**src/rtl/cdb_arbiter.sv**
```systemverilog
// Common-data-bus arbiter: round-robin selection of one functional-unit result per
// cycle, broadcast on a registered tag/value bus, with flush and reserved-tag flagging.
module cdb_arbiter #(
  parameter int NUM_REQ   = 4,
  parameter int WORD_SIZE = 32,
  parameter int TAG_SIZE  = 8
) (
  input  logic                          clk,
  input  logic                          rst,
  input  logic [NUM_REQ-1:0]            req,
  input  logic [NUM_REQ*TAG_SIZE-1:0]   req_tag,
  input  logic [NUM_REQ*WORD_SIZE-1:0]  req_data,
  input  logic                          flush,
  output logic [NUM_REQ-1:0]            grant,
  output logic                          cdb_valid,
  output logic [TAG_SIZE-1:0]           cdb_tag,
  output logic [WORD_SIZE-1:0]          cdb_data,
  output logic                          tag_err,
  output logic [15:0]                   bcast_cnt
);

  localparam int PTR_W = (NUM_REQ > 1) ? $clog2(NUM_REQ) : 1;
  // Reserved tag: all ones below the MSB, meaning "value ready, no producer".
  localparam logic [TAG_SIZE-1:0] RSV_TAG = {1'b0, {(TAG_SIZE-1){1'b1}}};

  logic [PTR_W-1:0]     ptr;
  logic [PTR_W-1:0]     win;
  logic [PTR_W-1:0]     idx;
  logic [PTR_W-1:0]     ptr_next;
  logic                 found;
  logic                 do_bcast;
  logic [NUM_REQ-1:0]   legal;
  logic [NUM_REQ-1:0]   rsv_hit;
  logic [TAG_SIZE-1:0]  win_tag;
  logic [WORD_SIZE-1:0] win_data;

  always_comb begin
    legal   = '0;
    rsv_hit = '0;
    for (int i = 0; i < NUM_REQ; i++) begin
      rsv_hit[i] = req[i] && (req_tag[i*TAG_SIZE +: TAG_SIZE] == RSV_TAG);
      legal[i]   = req[i] && (req_tag[i*TAG_SIZE +: TAG_SIZE] != RSV_TAG);
    end
  end

  // Round-robin search starting at ptr; the first legal requester wins.
  always_comb begin
    found    = 1'b0;
    win      = '0;
    idx      = '0;
    win_tag  = '0;
    win_data = '0;
    for (int k = 0; k < NUM_REQ; k++) begin
      idx = PTR_W'((int'(ptr) + k) % NUM_REQ);
      if (!found && legal[idx]) begin
        found = 1'b1;
        win   = idx;
      end
    end
    for (int i = 0; i < NUM_REQ; i++) begin
      if (PTR_W'(i) == win) begin
        win_tag  = req_tag[i*TAG_SIZE +: TAG_SIZE];
        win_data = req_data[i*WORD_SIZE +: WORD_SIZE];
      end
    end
  end

  assign do_bcast = found && !flush;
  assign ptr_next = PTR_W'((int'(win) + 1) % NUM_REQ);

  always_comb begin
    grant = '0;
    if (do_bcast && !rst) grant[win] = 1'b1;
  end

  // Broadcast register stage: flush dominates any pending winner.
  always_ff @(posedge clk or posedge rst) begin
    if (rst) begin
      ptr       <= '0;
      cdb_valid <= 1'b0;
      cdb_tag   <= RSV_TAG;
      cdb_data  <= '0;
      tag_err   <= 1'b0;
      bcast_cnt <= '0;
    end else begin
      if (|rsv_hit) tag_err <= 1'b1;
      if (flush) begin
        cdb_valid <= 1'b0;
        ptr       <= '0;
      end else if (found) begin
        cdb_valid <= 1'b1;
        cdb_tag   <= win_tag;
        cdb_data  <= win_data;
        ptr       <= ptr_next;
        bcast_cnt <= bcast_cnt + 16'd1;
      end else begin
        cdb_valid <= 1'b0;
      end
    end
  end

endmodule

```
**config.mk**
```make
export PLATFORM = ihp-sg13g2
export DESIGN_NAME = cdb_arbiter
export DESIGN_NICKNAME = d
export VERILOG_FILES = /design/src/rtl/cdb_arbiter.sv
export SDC_FILE = /design/constraint.sdc
export NUM_CORES = 1
export LEC_CHECK = 0
export BUFFER_PORTS_ARGS = -buffer_cell sg13g2_buf_2
export CORE_MARGIN = 20
export CORE_UTILIZATION = 40
export CTS_CLUSTER_SIZE = 5
export DETAILED_ROUTE_END_ITERATION = 10
export GPL_ROUTABILITY_DRIVEN = 0
export PLACE_DENSITY_LB_ADDON = 0.25
export SLEW_MARGIN = 20
export SYNTH_ARGS = -nofsm -noshare
export SYNTH_HDL_FRONTEND = slang
export SYNTH_SLANG_ARGS = --single-unit
```
**constraint.sdc**
```tcl
create_clock -name clk -period 1.44 [get_ports clk]
set_input_delay 0 -clock clk [delete_from_list [all_inputs] [get_ports clk]]
set_output_delay 0 -clock clk [all_outputs]
set_load 0.01 [all_outputs]
```
Word level (Yosys, flattened, before mapping) --
Index checks and enable logic that the tools add are counted.
Word-level totals: bits in registers 60, bits of input ports 167, output and inout bits 62, word-level logic and storage cells 83
Cells by class: $add $sub $neg 5, $lt $le $gt $ge 6, eq/ne operators 11, mux-type cells 31, bitwise operators 1, reductions and logical operators 23
Operators by type and width (count):
- 32-bit two-way mux | 4
- 8-bit by 7-bit equality test with 1-bit output (second input constant) | 4
- 8-bit two-way mux | 4
- 8-bit by 7-bit inequality test with 1-bit output (second input constant) | 4
- 16-bit by 1-bit adder with 16-bit output (second input constant) | 1
- 2-bit by 3-bit less-than comparator with 1-bit output (second input constant) | 5
- 1-bit logical AND | 14
- 2-bit two-way mux | 6
- 1-bit two-way mux | 11
- 1-bit binary-select mux with 2-bit select | 4
- 1-bit zero test | 5
- 2-bit by 1-bit adder with 2-bit output (second input constant) | 2
- 2-bit adder (second input constant) | 2
- 2-bit equality test (first input constant) | 2
- 4-bit two-way mux | 1
- 4-bit OR reduction | 1
- 1-bit demux with 2-bit select | 1
- 1-bit by 2-bit equality test with 1-bit output (first input constant) | 1
- 2-bit by 1-bit greater-or-equal comparator with 1-bit output (second input constant) | 1
- 2-bit zero test | 1
- 2-bit AND reduction | 1
- 2-bit nonzero test | 1
- 1-bit NOT | 1

Depth between registers and ports, before layout --
Gate-level depths: netlist of run 1.
word-level depth 19, mapped depth 12, depth with buffers taken out 8

Worst setup path before layout of run 1 --
No wires, ideal clock.
path type input -> register, start input port req_tag[1], end register cdb_tag[0], setup time 0.138 ns, arrival 1.197 ns, data required time 1.302 ns, slack 0.105 ns, cell stages on the path 10, path buffers 3, path through and4_1 -> nand4_1 -> buf_1 -> and3_1 -> a221oi_1 -> buf_2 -> nand2_2 -> buf_8 -> mux2_1 -> a221oi_1
Between the ends: word-level cells in the longest chain between the ends 19, elaborated cells on any way between the ends 33, classes of those cells 4 x eq/ne; 20 x mux; 9 x reduce/logical
Ends and longest elaborated chain:
- from (decl) | line 11 | input logic [NUM_REQ*TAG_SIZE-1:0] req_tag,
- 8-bit by 7-bit inequality test with 1-bit output (*) | line 42 | legal[i] = req[i] && (req_tag[i*TAG_SIZE +: TAG_SIZE] != RSV_TAG);
- 1-bit logical AND (*) | line 42
- 1-bit binary-select mux with 2-bit select | line 55 | if (!found && legal[idx]) begin
- 1-bit two-way mux (not written as such) | line 55
- 1-bit two-way mux | line 55
- 1-bit zero test | line 55
- 1-bit logical AND | line 55
- 1-bit two-way mux | line 55
- 1-bit zero test | line 55
- 1-bit logical AND | line 55
- 1-bit two-way mux | line 55
- 1-bit zero test | line 55
- 1-bit logical AND | line 55
- 2-bit two-way mux | line 55
- 2-bit zero test | line 61 | if (PTR_W'(i) == win) begin
- 8-bit two-way mux (4 in a row) | line 61
- to (signal assigned) | line 92 | cdb_tag <= win_tag;
- to (decl) | line 16 | output logic [TAG_SIZE-1:0] cdb_tag,
Every way passes the cells marked *; elsewhere a longest branch is shown, timed or not. The select of a mux whose other input is x is not followed. A chain may end at the register's enable or synchronous reset.

Worst setup path after layout of run 1 --
start register ptr[1], end output port grant[2]
Between the ends: word-level cells in the longest chain between the ends 17, elaborated cells on any way between the ends 33, classes of those cells 3 x add/sub; 2 x order compare; 19 x mux; 9 x reduce/logical
Ends and longest elaborated chain:
- from (decl) | line 26 | logic [PTR_W-1:0] ptr;
- from (signal assigned) | line 94 | ptr <= ptr_next;
- branches (longest 16 deep; another with 2-bit by 3-bit less-than comparator with 1-bit output)
- 4-bit two-way mux (*) | line 73 | if (do_bcast && !rst) grant[win] = 1'b1;
- to (decl) | line 14 | output logic [NUM_REQ-1:0] grant,
Mark *: on every way between the ends. The select of a mux whose other input is x is not followed.

==> impl_results.md, run 1 <==
- Tot GR Track Use: a little over an eighth
- Core ar.: 18100 um^2
- Arrival time worst endpoint: 1480 ps
- CTS tree: built
- Boundary Pins: about 230
- Clock Skew: slightly above 4 ps
- H-Tree Depth: 4
- Power, Total: about 6.8 mW
- Die Ht: 177 um
- Synth top area share: about two fifths
- Switching Fraction: about a quarter
- Crit. End Element: output port
- Global-route wire length before repair: ~45000 um
- Placement Setup Slack: -113 ps
- Final Hold Vio Count: 0
- Max Clock Freq: 0.678 GHz
- Max VDD drop: slightly above 8 mV
- CTS Buf Count: 17
- Initial antenna violation count: 0
- Full die area: around 31000 um^2
- Design area: 13400 um^2
- Setup WS post-layout: -35.4 ps
- Fin cells: 983
- 1st-iter DRT viols: a little under 600
- Cell at the root of the clock tree: buf_4
- Sink Count: 60
- PD cells: roughly 510 nW/um^2
- Hold Path Class: in -> reg
- Buffers on Ports: 228
- Syn nets: 678
- Worst slew pin tran: between 200 and 250 ps
- Max Slew Vio Count: 0
- DRT Wirelength: 31600 um
- Cell count after placement: 796
- Clk buf depth: 2
- Crit path required time: approximately 1400 ps
- Syn-to-layout area delta: 77.8%
- Power share of the clock group: about 20%
- Max-cap violations: 0
- Final #Nets: between 1000 and 1500
- Ant diodes: 0
- Antenna-violating nets left: 0
- Pins over their fanout limit: 1
- Worst-Skew Late Latency: approximately 330 ps
- Share of post-route cells with drive strength above 1: 32.9%
- Rows: 35
- Final min period: ~1500 ps
- RSZ-0062 raised after global routing: yes
- Combinational power share: 36.2%
- Vias: approximately 6000
- Post-Synthesis Cells: between 500 and 600
- Failing checks: max-fanout violations, negative setup slack
- Slew Limit Headroom: 90.7%
- Crit share post-route: 102%
- Ranking of synthesized cells by area: dfrbpq_1 39%, nand3_1 8.8%, a21oi_1 8.2%, o21ai_1 8.2%, or3_1 5.6%
- Minimum hold slack: between 10 and 15 ps
- Initial Util: about two fifths
- Dominant synthesized flop cell: dfrbpq_1
- Seq/Total Area, Yosys: around 39%
- Placed Area: 10200 um^2
- CP startpoint kind: flip-flop
- Gr ovfl total: 0
- Leak: ~440 nW
- Clock transition at path regs: 30 ps
- Die width: approximately 180 um
- WL per Instance: ~32 um
- Register share of total power: between 40% and 50%
- Router iterations before antenna repair: 5
- Vias in the first global route: approximately 6100
- Post-synthesis cell type count: 30
- Crit path kind: reg -> out
- Avg Inst Size Synth: ~15 um^2
- Cell taking the most area after synthesis: dfrbpq_1
- Most frequent cell after synthesis: nand3_1
- CP Max Fanout: 5
- Avg Vias per Cell: 6.27
- DRC viols: 0
- N_taps: 0
- DP Wirelength: 20000 um
- Outcome: finished, violations left
- Largest net degree at the start of global routing: 17
- YS warnings: 1
- Final core occ: 74.1%
- Mapped Area: approximately 7500 um^2
- Net Switching: 1.81 mW
- Internal power: ~5.0 mW
- Post-synthesis sequential element count: 60
- Synth cell count leaders: 73 x nand3_1, 68 x a21oi_1, 68 x o21ai_1
- Setup TNS: -38.5 ps
- Final setup violation count: 3
power groups by stage:
stage / registers [mW] / logic [mW] / clock network, mW
2_1_floorplan: 3.03 / 1.02 / 0
3_3_place_gp: 2.98 / 2.00 / 0
3_5_place_dp: 2.98 / 2.05 / 0
4_1_cts: 2.97 / 2.33 / 1.37
5_1_grt: 3.01 / 2.62 / 1.44
6_report: 2.97 / 2.46 / 1.35
routing by layer:
metal	global-route usage (%)	part of all wire, %	wire length [um]	vias to the layer above
Metal1	-	-	-	2826
Metal4	2.99	11	3600	18
Metal5	0	0.22	70	-
Metal3	18.2	40	12500	456
Metal2	34.0	49	15400	2863
repair_timing:
item	in CTS	in global routing
endpoints found under the setup margin	4	34
hold buffers	158	2
endpoints found under the hold margin	43	2
gates resized for setup	7	18
pin swaps	1	18
setup buffers	2	6
layout make-up:
type / count / area, um^2
Timing Repair Buffer: 501 / 5930
Clock buffer: 17 / 392
Fill cell: 784 / 4690
Inverter: 18 / 107
Sequential cell: 60 / 2940
Clock inverter: 4 / 21.8
Multi-Input combinational cell: 383 / 4010
flip-flops by register name (all words and copies together), names as in the netlist:
register,cells
cdb_data,32
bcast_cnt,16
cdb_tag,8
ptr,2
cdb_valid,1
tag_err,1
path summary, 6_finish.rpt:
path / slack (ps) / depth (start not counted) / startpoint / endpoint
worst min-delay path: 10 / 4 / req_data[44] / cdb_data[12]$_DFFE_PP0P_
max in group asynchronous: 920 / 4 / rst / cdb_valid$_DFF_PP0_
worst max-delay path: -40 / 8 / ptr[1]$_DFFE_PP0P_ / grant[2]
min in group asynchronous: 70 / 2 / rst / cdb_data[20]$_DFFE_PP0P_
worst max register to register: 0 / 10 / ptr[1]$_DFFE_PP0P_ / cdb_data[28]$_DFFE_PP0P_
worst min register to register: 280 / 1 / bcast_cnt[15]$_DFFE_PP0P_ / bcast_cnt[15]$_DFFE_PP0P_
critical path, cell delays in order, from the launching register on:
cell and delay (ps):
dfrbpq_2 220, nor2b_2 140, and2_1 110, a22oi_1 80
o21ai_1 80, buf_4 150, nor2_2 60, nor4_2 170
buf_2 130
cells by family (layout without fill, tap and decap cells):
logic type | after synthesis | count (layout) | synth area share [%]
compound gates | 156 | 156 | 19.9
xor+xnor | 17 | 17 | 3.27
buf+inv | 68 | 540 | 8.93
flops | 60 | 60 | 39.0
mux | 14 | 14 | 3.37
simple gates | 196 | 196 | 25.6
cells in the final DEF (no fill, tap or decap), types with 2 or more instances in the layout:
cell type,instances
a21o_1,3
a21oi_1,65
a21oi_2,4
a221oi_1,10
a22oi_1,5
and2_1,40
and3_1,2
and4_1,5
buf_1,57
buf_2,247
buf_4,24
buf_8,30
dfrbpq_1,58
dfrbpq_2,2
dlygate4sd3_1,160
inv_1,19
inv_2,2
mux2_1,14
nand2_1,7
nand2_2,2
nand3_1,73
nand4_1,7
nor2_1,9
nor2_2,3
nor2b_1,5
nor3_1,2
nor4_2,4
o21ai_1,68
or3_1,33
xnor2_1,14
xor2_1,3
Note: power is estimated with default switching activity, not from simulation.
==> run 2, diff against run 1 <==
==> constraint.sdc (replaced) <==
create_clock -name clk -period 1.44 [get_ports clk]
set_input_delay 0.432 -clock clk [delete_from_list [all_inputs] [get_ports clk]]
set_output_delay 0.432 -clock clk [all_outputs]
set_load 0.01 [all_outputs]
==> run 2 against run 1 <==
Critical endpoint is now grant[1]. Largest cell class unchanged. The flow still finishes with violations (max-fanout violations, negative setup slack). First-iteration DRC count is 34% lower. Core utilization is 5.0 points lower. Highest routed layer unchanged. Count of clock-buffer cells in the layout stayed put.
==> impl_results.md, run 2 (same netlist as run 1, synthesis figures left out) <==
- Outcome: finished, violations left
- Failing checks: max-fanout violations, negative setup slack
- Clock Skew: 4.29 ps (+0.145 ps)
- Net Switching: 1.84 mW (+1.8%)
- Avg Vias per Cell: 5.87 (-6.4%)
- Core ar.: 18100 um^2 (unchanged)
- WL per Instance: 29.8 um (-7.1%)
- Combinational power share: 37.0% (+0.8 points)
- Fillers: 890 (+14%)
- Largest net degree at the start of global routing: 17 (unchanged)
- Switching Fraction: 26.8% (+0.14 points)
- Final min period: 2070 ps (+594 ps)
- Clk buf depth: 2 (unchanged)
- Initial antenna violation count: 0 (unchanged)
- Buffers on Ports: 228 (unchanged)
- Cell at the root of the clock tree: buf_4
- Rows: 35 (unchanged)
- Share of post-route cells with drive strength above 1: 47.1% (+14 points)
- Reg2Reg Depth: 13 (+3)
- Worst slew pin tran: 214 ps (-19.6 ps)
- Hold Path Class: reg -> reg
- Final setup violation count: 55 (+52)
- Final Hold Vio Count: 0 (unchanged)
- Power share of the clock group: 19.6% (-0.3 points)
- Setup WS post-layout: -629 ps (-594 ps)
- Final core occ: 69.1% (-5.0 points)
- Initial Util: 41.7% (unchanged)
- Full die area: 31400 um^2 (unchanged)
- DP Wirelength: 21300 um (+6.6%)
- Arrival time worst endpoint: 1640 ps (+160 ps)
- Reg-to-Reg Start: ptr[1]$_DFFE_PP0P_
- DRC viols: 0 (unchanged)
- Largest Register: cdb_data
- Vias in the first global route: 5454 (-10%)
- Crit path required time: 1010 ps (-430 ps)
- PD cells: 549 nW/um^2 (+8.6%)
- Die width: 177 um (unchanged)
- Ant diodes: 0 (unchanged)
- Tot GR Track Use: 11.1% (-2.1 points)
- Design area: 12500 um^2 (-6.7%)
- RSZ-0062 raised after global routing: yes
- Antenna-violating nets left: 0 (unchanged)
- Critical Path End: grant[1]
- Register share of total power: 43.4% (-0.5 points)
- Top flop regs: cdb_data x32, bcast_cnt x16, cdb_tag x8
- Worst-Skew Late Latency: 320 ps (about the same)
- Max reg flops: 32 (unchanged)
- Most frequent cells in the layout: 249 x buf_2, 86 x buf_1, 73 x nand3_1
- Final #Nets: 1053 (-8.3%)
- 1st-iter DRT viols: 386 (-34%)
- Syn-to-layout area delta: 65.8%
- Crit path kind: in -> out
- Max-cap violations: 0 (unchanged)
- Die Ht: 177 um (unchanged)
- Crit share post-route: 144% (+41 points)
- Pins over their fanout limit: 1 (unchanged)
- CTS Buf Count: 17 (unchanged)
- Crit. End Element: output port
- Vias: 5210 (-15%)
- Leak: 467 nW (+6.6%)
- CP startpoint kind: input pin
- Max VDD drop: 11.9 mV (+45%)
- Gr ovfl total: 0 (unchanged)
- Multi-input logic area: 4340 um^2 (+8.2%)
- R2r endpoint: cdb_data[18]$_DFFE_PP0P_
- H-Tree Depth: 4 (unchanged)
- Max Clock Freq: 0.483 GHz (-29%)
- Storage cell area: 2940 um^2 (-0.12%)
- Boundary Pins: 229 (unchanged)
- N_taps: 0 (unchanged)
- DRT Wirelength: 26500 um (-16%)
- Placed Area: 10900 um^2 (+6.6%)
- Router iterations before antenna repair: 5 (unchanged)
- Slew Limit Headroom: 91.5% (+0.78 points)
- Global-route wire length before repair: 39300 um (-14%)
- Sink Count: 60 (unchanged)
- CP Max Fanout: 3 (-2)
- Most common cell after layout, fill and taps aside: buf_2
- R2R Setup Slk: -80 ps (-80 ps)
- CTS tree: built
- Internal power: 5.02 mW (+1.1%)
- Critical path launch point: req_tag[25]
- Max Slew Vio Count: 0 (unchanged)
- Clock transition at path regs: 30 ps (about the same)
run 2: layer usage:
layer,global-route usage (%),up-vias,wire [um]
Metal1,-,2635,-
Metal2,27.8,2375,13600
Metal3,17.7,198,11800
Metal4,0.261,2,1090
Metal5,0,-,6
run 2: repair_timing:
action                     in CTS  in global routing
hold buffers                    0                  0
pin swaps                      42                 32
gates resized for setup       106                 21
setup buffers                  21                  8
setup endpoints to repair      58                 60
run 2: power by group through the flow:
stage	sequential (mW)	clock (mW)	combinational (mW)
4_1_cts	2.99	1.38	2.45
6_report	2.98	1.34	2.54
2_1_floorplan	3.03	0	1.15
3_3_place_gp	2.99	0	2.12
3_5_place_dp	3.00	0	2.18
5_1_grt	3.02	1.44	2.73
run 2: critical path, stage by stage:
cell and delay (ps):
buf_16 50, and4_1 150, nand4_1 170, buf_1 120
a22oi_1 110, a221oi_1 70, buf_2 110, and2_1 110
nor4_2 170, buf_2 130
run 2: worst min-delay path by stage:
stage                                   start                   endpoint  slack [ps]  cells after the start
floorplan           bcast_cnt[15]$_DFFE_PP0P_  bcast_cnt[15]$_DFFE_PP0P_         290                      1
global placement    bcast_cnt[15]$_DFFE_PP0P_  bcast_cnt[15]$_DFFE_PP0P_         270                      1
detailed placement  bcast_cnt[15]$_DFFE_PP0P_  bcast_cnt[15]$_DFFE_PP0P_         280                      1
CTS                 bcast_cnt[15]$_DFFE_PP0P_  bcast_cnt[15]$_DFFE_PP0P_         290                      1
global route        bcast_cnt[15]$_DFFE_PP0P_  bcast_cnt[15]$_DFFE_PP0P_         300                      1
finish              bcast_cnt[15]$_DFFE_PP0P_  bcast_cnt[15]$_DFFE_PP0P_         280                      1
run 2: per-stage QoR:
stage	instances	setup TNS, ps	power (mW)	hold slack [ps]	setup slack, ps
2_1_floorplan	511	-15070	4.18	285	-472
3_3_place_gp	844	-31060	5.11	273	-619
3_5_place_dp	846	-35780	5.17	276	-828
4_1_cts	884	-10000	6.81	287	-553
5_1_grt	888	-17330	7.19	302	-687
6_report	888	-13650	6.87	284	-629
run 2: area by class of cell:
class	instances	area share [%]
clock buffers	17	3.13
clock inverters	4	0.174
inverters	18	0.900
multi-input cells	383	34.7
flip-flops and latches	60	23.5
repair buffers	406	37.6
==> run 3, diff against run 2 <==
- ABC_AREA: default -> 1
==> run 3 against run 2 <==
Critical endpoint unchanged. The flow still finishes with violations (max-fanout violations, negative setup slack). Global-route usage is 0.67 points lower. Worst hold slack worse by 9.3 ps. Clock power is 72% higher. Setup slack worse by 63 ps. Clock skew is 1.7 ps lower. Critical path depth is 8 higher. Total power is 100% higher. Register-to-register slack worse by 240 ps. Combinational power grew to 3.2 times the previous value. Synthesized cell count is 20% higher. Fmax is 3.0% lower.
==> impl_results.md, run 3 <==
- Outcome: finished, violations left
- Failing checks: max-fanout violations, negative setup slack
- Post-Synthesis Cells: 615 (+20%)
- Max Clock Freq: 0.469 GHz (-3.0%)
- Cell at the root of the clock tree: buf_8
- Global-route wire length before repair: 39100 um (-0.40%)
- Critical Path, Cell by Cell: buf_16 -> inv_8 -> nand2_2 -> nor2_2 -> buf_1 -> nand2_2 -> nand3_1 -> nand3_1 -> buf_1 -> nand2_2 -> nand2_2 -> buf_1 -> nand2_2 -> nand2_2 -> nand2_2 -> nand2_2 -> nor3_2 -> buf_2
- Vias: 5406 (+3.8%)
- Power, Total: 13.9 mW (+100%)
- Pins over their fanout limit: 1 (unchanged)
- CP startpoint kind: input pin
- Largest net degree at the start of global routing: 17 (unchanged)
- Most common cell after layout, fill and taps aside: buf_2
- DRT Wirelength: 26900 um (+1.6%)
- Metal3 wire length: 11200 um (-4.6%)
- RSZ-0062 raised after global routing: yes
- Router iterations before antenna repair: 4 (-1)
- Crit. End Element: output port
- Crit path kind: in -> out
- Final Hold Vio Count: 0 (unchanged)
- Post-synthesis cell type count: 23 (-23%)
- 1st-iter DRT viols: 265 (-31%)
- Initial Util: 41.8% (+0.15 points)
- Syn-to-layout area delta: 71.1%
- Clock transition at path regs: 30 ps (about the same)
- Vias in the first global route: 5585 (+2.4%)
- DRC viols: 0 (unchanged)
- PD cells: 1010 nW/um^2 (+84%)
- Final #Nets: 1183 (+12%)
- Gr ovfl total: 0 (unchanged)
- Ranking of synthesized cells by area: dfrbpq_1 37%, nand3_1 14%, nand2_1 8.3%, nand2_2 7.9%, nor2b_1 5.9%
- Initial antenna violation count: 0 (unchanged)
- Rows: 36 (+2.9%)
- Clk buf depth: 2 (unchanged)
- Setup TNS: -19430 ps (-5780 ps)
- Critical path launch point: req_tag[7]
- Final min period: 2130 ps (+63.3 ps)
- Core ar.: 19200 um^2 (+6.1%)
- Dominant synthesized flop cell: dfrbpq_1
- Mapped Area: 8030 um^2 (+6.5%)
- Antenna-violating nets left: 0 (unchanged)
- Hold Path Class: reg -> reg
- Synth cell count leaders: 123 x nand3_1, 92 x nand2_1, 60 x dfrbpq_1
- Worst-Skew Late Latency: 290 ps (-30 ps)
- Design area: 13700 um^2 (+9.9%)
- Buffers on Ports: 228 (unchanged)
- Max Slew Vio Count: 0 (unchanged)
- Boundary Pins: 229 (unchanged)
- Final setup violation count: 62 (+13%)
- YS warnings: 1 (unchanged)
- Crit path required time: 1010 ps (about the same)
- Fillers: 907 (+1.9%)
- Die width: 182 um (+2.5%)
- Seq/Total Area, Yosys: 36.6% (-2.4 points)
- Placed Area: 11200 um^2 (+2.9%)
- R2R Setup Slk: -320 ps (-240 ps)
- Crit share post-route: 148% (+4.4 points)
- Leak: 489 nW (+4.7%)
- Die Ht: 182 um (+2.5%)
- Sink Count: 60 (unchanged)
- Reg-to-Reg Start: ptr[0]$_DFFE_PP0P_
- N_taps: 0 (unchanged)
- Full die area: 33000 um^2 (+5.0%)
- Largest Register: cdb_data
- Tot GR Track Use: 10.5% (-0.67 points)
- H-Tree Depth: 4 (unchanged)
- Max reg flops: 32 (unchanged)
- Metal4 WL post-DR: 1010 um (-7.9%)
- CP max stage delay: 130 ps (-40 ps)
- DP Wirelength: 21200 um (-0.82%)
- Syn nets: 782 (+15%)
- Clock Skew: 2.60 ps (-1.69 ps)
- WL per Instance: 26.5 um (-11%)
- CTS Buf Count: 17 (unchanged)
- Cell taking the most area after synthesis: dfrbpq_1
- Setup WS post-layout: -693 ps (-63.3 ps)
- Most frequent cells in the layout: 240 x buf_2, 123 x nand3_1, 115 x buf_1
- Avg Vias per Cell: 5.31 (-9.5%)
- Synth top area share: 36.6% (-2.4 points)
- Cell repeated most along the worst path: nand2_2
- Max-cap violations: 0 (unchanged)
- Max VDD drop: 10.9 mV (-8.3%)
- Slew Limit Headroom: 91.1% (-0.33 points)
- Post-synthesis sequential element count: 60 (unchanged)
- Most frequent cell after synthesis: nand3_1
- Top flop regs: cdb_data x32, bcast_cnt x16, cdb_tag x8
- CTS tree: built
- Reg2Reg Depth: 18 (+5)
- Critical Path Slowest Stage Cell: nor3_2
- Worst slew pin tran: 222 ps (+8.38 ps)
- Metal2 Wirelength: 14700 um (+7.8%)
- Avg Inst Size Synth: 13.1 um^2 (-12%)
- Critical Path End: grant[1]
- CP Max Fanout: 3 (unchanged)
- R2r endpoint: cdb_tag[5]$_DFFE_PP1P_
- Arrival time worst endpoint: 1700 ps (+60 ps)
- Share of post-route cells with drive strength above 1: 51.4% (+4.3 points)
- Ant diodes: 0 (unchanged)
==> run 3: timing repair <==
| item | 4_1_cts | 5_1_grt |
|---|---|---|
| cloned | 0 | 0 |
| resized for setup | 61 | 110 |
| setup buffers | 56 | 24 |
| pin swaps | 14 | 33 |
| hold buffers | 0 | 0 |
| setup endpoints to repair | 63 | 63 |
==> run 3: logic make-up (layout without fill, tap and decap cells) <==
logic type / after synthesis / after routing / share of synthesized area, %
DFF: 60 / 60 / 36.6
AOI/OAI and AO/OA: 29 / 29 / 3.28
xor gates and xnor gates: 15 / 15 / 2.71
buffers and inverters: 65 / 468 / 7.43
and+or+nand+nor: 446 / 446 / 50.0
==> run 3: layout make-up <==
cell class | count | area [um^2] | share of cell area [%]
clock inverters | 4 | 21.8 | 0.158
flip-flops and latches | 60 | 2940 | 21.4
clock buffers | 17 | 749 | 5.45
multi-input cells | 490 | 4850 | 35.3
inverters | 28 | 238 | 1.73
repair buffers | 419 | 4940 | 35.9
==> run 3: worst min path at each step <==
stage / cells past startpoint / slack [ps] / to / from
2_1_floorplan: 2 / 270 / cdb_tag[0]$_DFFE_PP1P_ / cdb_tag[0]$_DFFE_PP1P_
3_3_place_gp: 1 / 270 / bcast_cnt[15]$_DFFE_PP0P_ / bcast_cnt[15]$_DFFE_PP0P_
3_5_place_dp: 1 / 270 / bcast_cnt[15]$_DFFE_PP0P_ / bcast_cnt[15]$_DFFE_PP0P_
4_1_cts: 1 / 280 / bcast_cnt[15]$_DFFE_PP0P_ / bcast_cnt[15]$_DFFE_PP0P_
5_1_grt: 1 / 290 / bcast_cnt[15]$_DFFE_PP0P_ / bcast_cnt[15]$_DFFE_PP0P_
6_report: 1 / 270 / bcast_cnt[15]$_DFFE_PP0P_ / bcast_cnt[15]$_DFFE_PP0P_
==> run 3: layer usage <==
metal   share of wire [%]  track usage, %
Metal5                  0               0
Metal4                3.7           0.568
Metal2                 55            26.6
Metal3                 42            16.0
==> run 3: worst max-delay path, delay by kind of cell <==
kind          cells  cell delay, ps
simple gates     12             790
buf+inv           6             450
==> run 3: power by group <==
part | internal, mW | switching (mW) | total, mW
Clock | 1.67 | 0.633 | 2.30
Sequential | 3.25 | 0.257 | 3.51
Combinational | 4.04 | 4.04 | 8.09
Total | 8.96 | 4.93 | 13.9
==> run 3: per-stage QoR <==
step / hold slack (ps) / setup slack (ps) / std cells / util [%]
5_1_grt: 286 / -761 / 1018 / 71.6
2_1_floorplan: 271 / -466 / 615 / -
4_1_cts: 278 / -534 / 1007 / 66.3
6_report: 275 / -693 / 1018 / 71.6
3_3_place_gp: 269 / -652 / 950 / 58.4
3_5_place_dp: 270 / -680 / 950 / 58.4
